--- src/rtl/ifetch_pkg.sv ---
// Shared definitions for the instruction fetch engine: state encoding, raw word
// width, IR byte-lane ordering and the LEN_BYTES helper macro.
`ifndef IFETCH_PKG_SV
`define IFETCH_PKG_SV

`define LEN_BYTES(len) ((len) + 3'd1)

package ifetch_defs;
   localparam int RAW_W     = 32;
   localparam int NUM_LANES = RAW_W / 8;

   typedef enum logic [1:0] {IDLE = 2'd0, RD = 2'd1, RSP = 2'd2} state_e;

   // IR byte order: opcode byte in the low lane, displacement bytes above it
   typedef enum logic [1:0] {
      LANE_INSN = 2'd0,
      LANE_D1   = 2'd1,
      LANE_D2   = 2'd2,
      LANE_D3   = 2'd3
   } lane_e;
endpackage

`endif

--- src/rtl/ifetch_asm.sv ---
// Byte-lane assembler: clears the raw word on a new fetch and writes one byte
// lane per accepted memory byte.
module ifetch_asm
   import ifetch_defs::*;
(
   input  logic             clk,
   input  logic             rst,
   input  logic             clr,
   input  logic             we,
   input  lane_e            lane,
   input  logic [7:0]       din,
   output logic [RAW_W-1:0] raw
);
   logic [NUM_LANES-1:0][7:0] lane_q;

   always_ff @(posedge clk or negedge rst) begin
      if (!rst) begin
         lane_q <= '0;
      end else if (clr) begin
         lane_q <= '0;
      end else if (we) begin
         for (int i = 0; i < NUM_LANES; i++)
            if (lane == lane_e'(i)) lane_q[i] <= din;
      end
   end

   assign raw = lane_q;
endmodule

--- src/rtl/ifetch.sv ---
// Instruction fetch engine: reads len+1 bytes over a byte-wide req/ack port and
// hands the assembled raw word to the IR. Optional per-byte timeout: IFETCH_TIMEOUT_EN.
module ifetch
   import ifetch_defs::*;
#(
   parameter int AW      = 16,
   parameter int TMO_CYC = 15
) (
   input  logic             clk,
   input  logic             rst,
   input  logic             req_valid,
   output logic             req_ready,
   input  logic [AW-1:0]    req_addr,
   input  logic [1:0]       req_len,
   output logic             mem_rd,
   output logic [AW-1:0]    mem_addr,
   input  logic             mem_ack,
   input  logic [7:0]       mem_data,
   output logic             rsp_valid,
   input  logic             rsp_ready,
   output logic [RAW_W-1:0] rsp_raw,
   output logic [1:0]       rsp_len,
   output logic             rsp_err
);
   state_e        state;
   logic [AW-1:0] base;
   logic [1:0]    cnt;
   logic          last;
   logic          asm_clr;
   logic          asm_we;

   assign last     = ({1'b0, cnt} + 3'd1) == `LEN_BYTES(rsp_len);
   assign asm_clr  = req_valid & req_ready;
   assign asm_we   = (state == RD) & mem_ack;
   assign mem_addr = base + AW'(cnt);

`ifdef IFETCH_TIMEOUT_EN
   logic [3:0] tmo;
   logic       tmo_hit;
   assign tmo_hit = (tmo == 4'(TMO_CYC - 1));
`else
   assign rsp_err = 1'b0;
`endif

   always_ff @(posedge clk or negedge rst) begin
      if (!rst) begin
         state     <= IDLE;
         req_ready <= 1'b1;
         mem_rd    <= 1'b0;
         rsp_valid <= 1'b0;
         base      <= '0;
         cnt       <= '0;
         rsp_len   <= '0;
`ifdef IFETCH_TIMEOUT_EN
         rsp_err   <= 1'b0;
         tmo       <= '0;
`endif
      end else begin
         case (state)
            IDLE: if (req_valid) begin
               base      <= req_addr;
               rsp_len   <= req_len;
               cnt       <= '0;
               req_ready <= 1'b0;
               mem_rd    <= 1'b1;
               state     <= RD;
`ifdef IFETCH_TIMEOUT_EN
               rsp_err   <= 1'b0;
               tmo       <= '0;
`endif
            end
            RD: begin
               if (mem_ack) begin
`ifdef IFETCH_TIMEOUT_EN
                  tmo <= '0;
`endif
                  if (last) begin
                     mem_rd    <= 1'b0;
                     rsp_valid <= 1'b1;
                     state     <= RSP;
                  end else begin
                     cnt <= cnt + 2'd1;
                  end
               end
`ifdef IFETCH_TIMEOUT_EN
               // abort keeps the bytes gathered so far in the assembler
               else if (tmo_hit) begin
                  mem_rd    <= 1'b0;
                  rsp_valid <= 1'b1;
                  rsp_err   <= 1'b1;
                  state     <= RSP;
               end else begin
                  tmo <= tmo + 4'd1;
               end
`endif
            end
            RSP: if (rsp_ready) begin
               rsp_valid <= 1'b0;
               req_ready <= 1'b1;
               state     <= IDLE;
            end
            default: state <= IDLE;
         endcase
      end
   end

   ifetch_asm u_asm (
      .clk  (clk),
      .rst  (rst),
      .clr  (asm_clr),
      .we   (asm_we),
      .lane (lane_e'(cnt)),
      .din  (mem_data),
      .raw  (rsp_raw)
   );
endmodule

--- config.mk ---
export PLATFORM = asap7
export DESIGN_NAME = ifetch
export DESIGN_NICKNAME = d
export VERILOG_FILES = /design/src/rtl/ifetch_pkg.sv /design/src/rtl/ifetch_asm.sv /design/src/rtl/ifetch.sv
export SDC_FILE = /design/constraint.sdc
export NUM_CORES = 1
export LEC_CHECK = 0
export BUFFER_PORTS_ARGS = -buffer_cell BUFx4_ASAP7_75t_R
export CORE_MARGIN = 0.75
export CORE_UTILIZATION = 49
export CORNER = TC
export CTS_CLUSTER_SIZE = 16
export DETAILED_ROUTE_END_ITERATION = 6
export PLACE_DENSITY_LB_ADDON = 0.08
export REMOVE_ABC_BUFFERS = 1
export SLEW_MARGIN = 20
export SYNTH_ARGS = -nofsm -noshare
export SYNTH_HDL_FRONTEND = slang
export SYNTH_HIERARCHICAL = 1
export SYNTH_MINIMUM_KEEP_SIZE = 0
export SYNTH_SLANG_ARGS = --single-unit
--- constraint.sdc ---
# times in ps, capacitances in fF
create_clock -name clk -period 1034 [get_ports clk]
set_clock_uncertainty 15 [all_clocks]
set_input_delay 206.8 -clock clk [delete_from_list [all_inputs] [get_ports clk]]
set_output_delay 206.8 -clock clk [all_outputs]
set_load 3 [all_outputs]
==> impl_metrics.csv <==
group,metric,value,unit
timing,fin_tns_setup,0,ps
clock_network,cts.sinks,57,
logic_synthesis,synth.distinct_cells,34,
logic_synthesis,synth_seq_cells,57,
timing,hold_viol,0,
clock_network,cts_htree_levels,3,
run,cap_violations,0,
cells_and_area,n_fill_cell,544,
worst_hold_path,hold_path_depth,1,
logic_synthesis,synthArstFlopShare,1.00,
timing,grt_setup_unrepaired,"false",
timing,max_freq,1.27,GHz
timing,maxSlewHeadroom,0.275,
drt,wl_per_cell,1.63,µm
floorplan,die_h,11.2,µm
timing,setup_viol,0,
timing,setup_ws,249,ps
clock_network,cts_buffers,9,
logic_synthesis,postSynthCellCount,334,
power_and_ir_drop,power_leakage,39.9,nW
drt,drc,0,
clock_network,cts.path.max_buffers,2,
floorplan,die_area,126,µm²
floorplan,fp.dieW,11.2,µm
clock_network,cts-root-buf,"BUFx2",
setup_path,worstSetupPathType,"flop to primary output",
drt,via_per_inst,6.37,
global_routing,overflow,0,
drt,dr.pass1.iters,3,
timing,period_share,0.759,
global_routing,grt_start_max_net_pins,58,
floorplan,pin_count,85,
placed_design,portBuffers,83,
timing,maxSlewViolCount,0,
clock_network,cts_tree,"built",
placed_design,gp_congestion,0.530,
drt,route.vias.total,3414,
worst_hold_path,holdPathEnd,"rsp_valid$_DFFE_PN0P_",
setup_path,end_kind,"primary output",
setup_path,ff2ff_path_depth,5,
worst_hold_path,worstHoldPathType,"flop to flop",
timing,whs,44.3,ps
clock_network,clkSlewWorstSetupHoldPaths,27,ps
logic_synthesis,avgSynthCellArea,0.139,µm²
timing,fin_crit,785,ps
setup_path,r2r-end,"u_asm/raw[17]$_DFFE_PN0P_",
cells_and_area,fin_nets,494,
cells_and_area,area_delta_synth_final,27.6,%
power_and_ir_drop,vdd_ir_drop_max,0.00208,V
setup_path,worstPathRequired,812,ps
clock_network,cts_resized,0,
drt,ant_nets,0,
logic_synthesis,synthesis.area,46.3,µm²
logic_synthesis,yosysSeqAreaShare,0.467,
logic_synthesis,yosys_warnings,33,
clock_network,clock_latency,60,ps
floorplan,row_count,35,
setup_path,arrival,564,ps
worst_hold_path,min_from,"rsp_valid$_DFFE_PN0P_",
status,outcome,"finished, final reports clean",
global_routing,grt_pass1_vias,3213,
global_routing,grt_use_total,0.0881,
power_and_ir_drop,powerDensity,7020,mW/mm²
drt,drt_iter0_drc,77,
placed_design,post-place-ws,315,ps
logic_synthesis,synth_ff_type,"DFFASRHQNx1",
setup_path,critPathLaunchType,"flop",
clock_network,postCtsHoldBufs,0,
cells_and_area,antenna-diode-count,0,
setup_path,path_max_fanout,31,
timing,tightest_slew,232,ps
setup_path,reg2reg_slack,673,ps
placed_design,place_hpwl,626,µm
clock_network,cts_setup_buffers,0,
setup_path,r2r_start,"req_ready$_DFFE_PN1P_",
global_routing,grt_pass1_wl,1430,µm
drt,routed_wirelength,872,µm
floorplan,start_util,0.506,
cells_and_area,layout-drive-gt1-share,0.320,
floorplan,design.core.area,91.3,µm²
cells by family after synthesis:
kind of cell	after synthesis	synth area share
adders and majority gates	1	0.00441
DFF	57	0.467
xor gates and xnor gates	13	0.0451
AOI/OAI and AO/OA	57	0.126
buffers and inverters	81	0.101
and+or+nand+nor	122	0.254
other	3	0.00284
registers in the layout, indices dropped and copies added, names as in the netlist:
name       flops
base          16
cnt            2
mem_rd         1
req_ready      1
rsp_len        2
rsp_valid      1
state          2
u_asm/raw     32
critical path: stages (launching register included):
cell	delay, ps
DFFASRHQNx1	67
INVx1	106
FAx1	80
OR4x2	66
OR4x1	65
OR5x1	56
XOR2x2	35
BUFx4	25
power breakdown:
| group | total, mW | internal (mW) | switching (mW) |
|---|---|---|---|
| Sequential | 0.137 | 0.108 | 0.0287 |
| Combinational | 0.224 | 0.115 | 0.109 |
| Clock | 0.0532 | 0.0304 | 0.0228 |
final cells by class:
| cell class | count | area (µm²) | share of cell area |
|---|---|---|---|
| clock buffers | 15 | 1.79 | 0.0304 |
| inverters | 59 | 2.62 | 0.0445 |
| multi-input cells | 193 | 19.9 | 0.336 |
| flip-flops and latches | 57 | 21.6 | 0.366 |
| well taps | 70 | 2.04 | 0.0346 |
| tie cells | 58 | 2.54 | 0.0430 |
| repair buffers | 84 | 8.56 | 0.145 |
worst max path at each step:
stage / cells past startpoint / slack, ps / from / to
2_1_floorplan: 6 / 370 / cnt[1]$_DFFE_PN0P_ / mem_addr[12]
3_3_place_gp: 7 / 325 / cnt[1]$_DFFE_PN0P_ / mem_addr[12]
3_5_place_dp: 7 / 315 / cnt[1]$_DFFE_PN0P_ / mem_addr[12]
4_1_cts: 7 / 247 / cnt[1]$_DFFE_PN0P_ / mem_addr[12]
5_1_grt: 7 / 224 / cnt[1]$_DFFE_PN0P_ / mem_addr[12]
6_report: 7 / 249 / cnt[1]$_DFFE_PN0P_ / mem_addr[12]
stage by stage:
| step | util | instance area [µm²] | std cells | total power, mW |
|---|---|---|---|---|
| 6_report | 0.646 | 59.0 | 536 | 0.414 |
| 2_1_floorplan | - | 46.6 | 367 | 0.290 |
| 4_1_cts | 0.646 | 59.0 | 536 | 0.416 |
| 5_1_grt | 0.646 | 59.0 | 536 | 0.429 |
| 3_3_place_gp | 0.626 | 57.2 | 521 | 0.361 |
| 3_5_place_dp | 0.626 | 57.2 | 521 | 0.363 |
placed cells by master, fill, tap and decap left out, drive strengths merged:
cell type,netlist,layout
OR5,12,12
TIEHI,2,57
DFFASRHQN,57,57
AOI21,3,3
INV,59,59
TIELO,1,1
XNOR2,2,2
AND3,4,4
NAND2,10,10
AO221,1,1
OR4,20,20
XOR2,11,11
OR2,16,16
OR3,14,14
AND2,10,10
OA21,1,1
AND5,8,8
NOR2,27,27
AO32,1,1
OAI21,21,21
AND4,1,1
FA,1,1
AO21,30,30
BUF,22,99
synthesized netlist by cell type, types with 2 or more instances:
| cell type | number | share of area |
|---|---|---|
| BUFx3 | 4 | 0.0076 |
| INVx1 | 58 | 0.055 |
| AND5x1 | 8 | 0.020 |
| OR5x1 | 12 | 0.030 |
| TIEHIx1 | 2 | 0.0019 |
| OR4x1 | 18 | 0.040 |
| AO21x1 | 27 | 0.051 |
| AOI21x1 | 3 | 0.0076 |
| BUFx4f | 2 | 0.0050 |
| OR2x2 | 16 | 0.030 |
| OR3x1 | 13 | 0.025 |
| BUFx2 | 12 | 0.019 |
| XOR2x2 | 11 | 0.038 |
| DFFASRHQNx1 | 57 | 0.47 |
| NAND2x1 | 9 | 0.017 |
| AO21x2 | 3 | 0.0066 |
| OR4x2 | 2 | 0.0050 |
| BUFx6f | 4 | 0.013 |
| OAI21x1 | 21 | 0.053 |
| XNOR2x2 | 2 | 0.0069 |
| AND2x2 | 10 | 0.019 |
| AND3x1 | 3 | 0.0057 |
| NOR2x1 | 26 | 0.049 |
routing by layer:
metal	part of all wire	global-route usage	wire length, µm	vias to the layer above
M1	-	-	-	1297
M2	0.38	0.210	335	1827
M3	0.47	0.164	408	232
M4	0.096	0.0249	84	58
M5	0.050	0.0366	44	0
M6	0	0	0	0
M7	0	0	0	-
(Power assumes the default switching activity.)
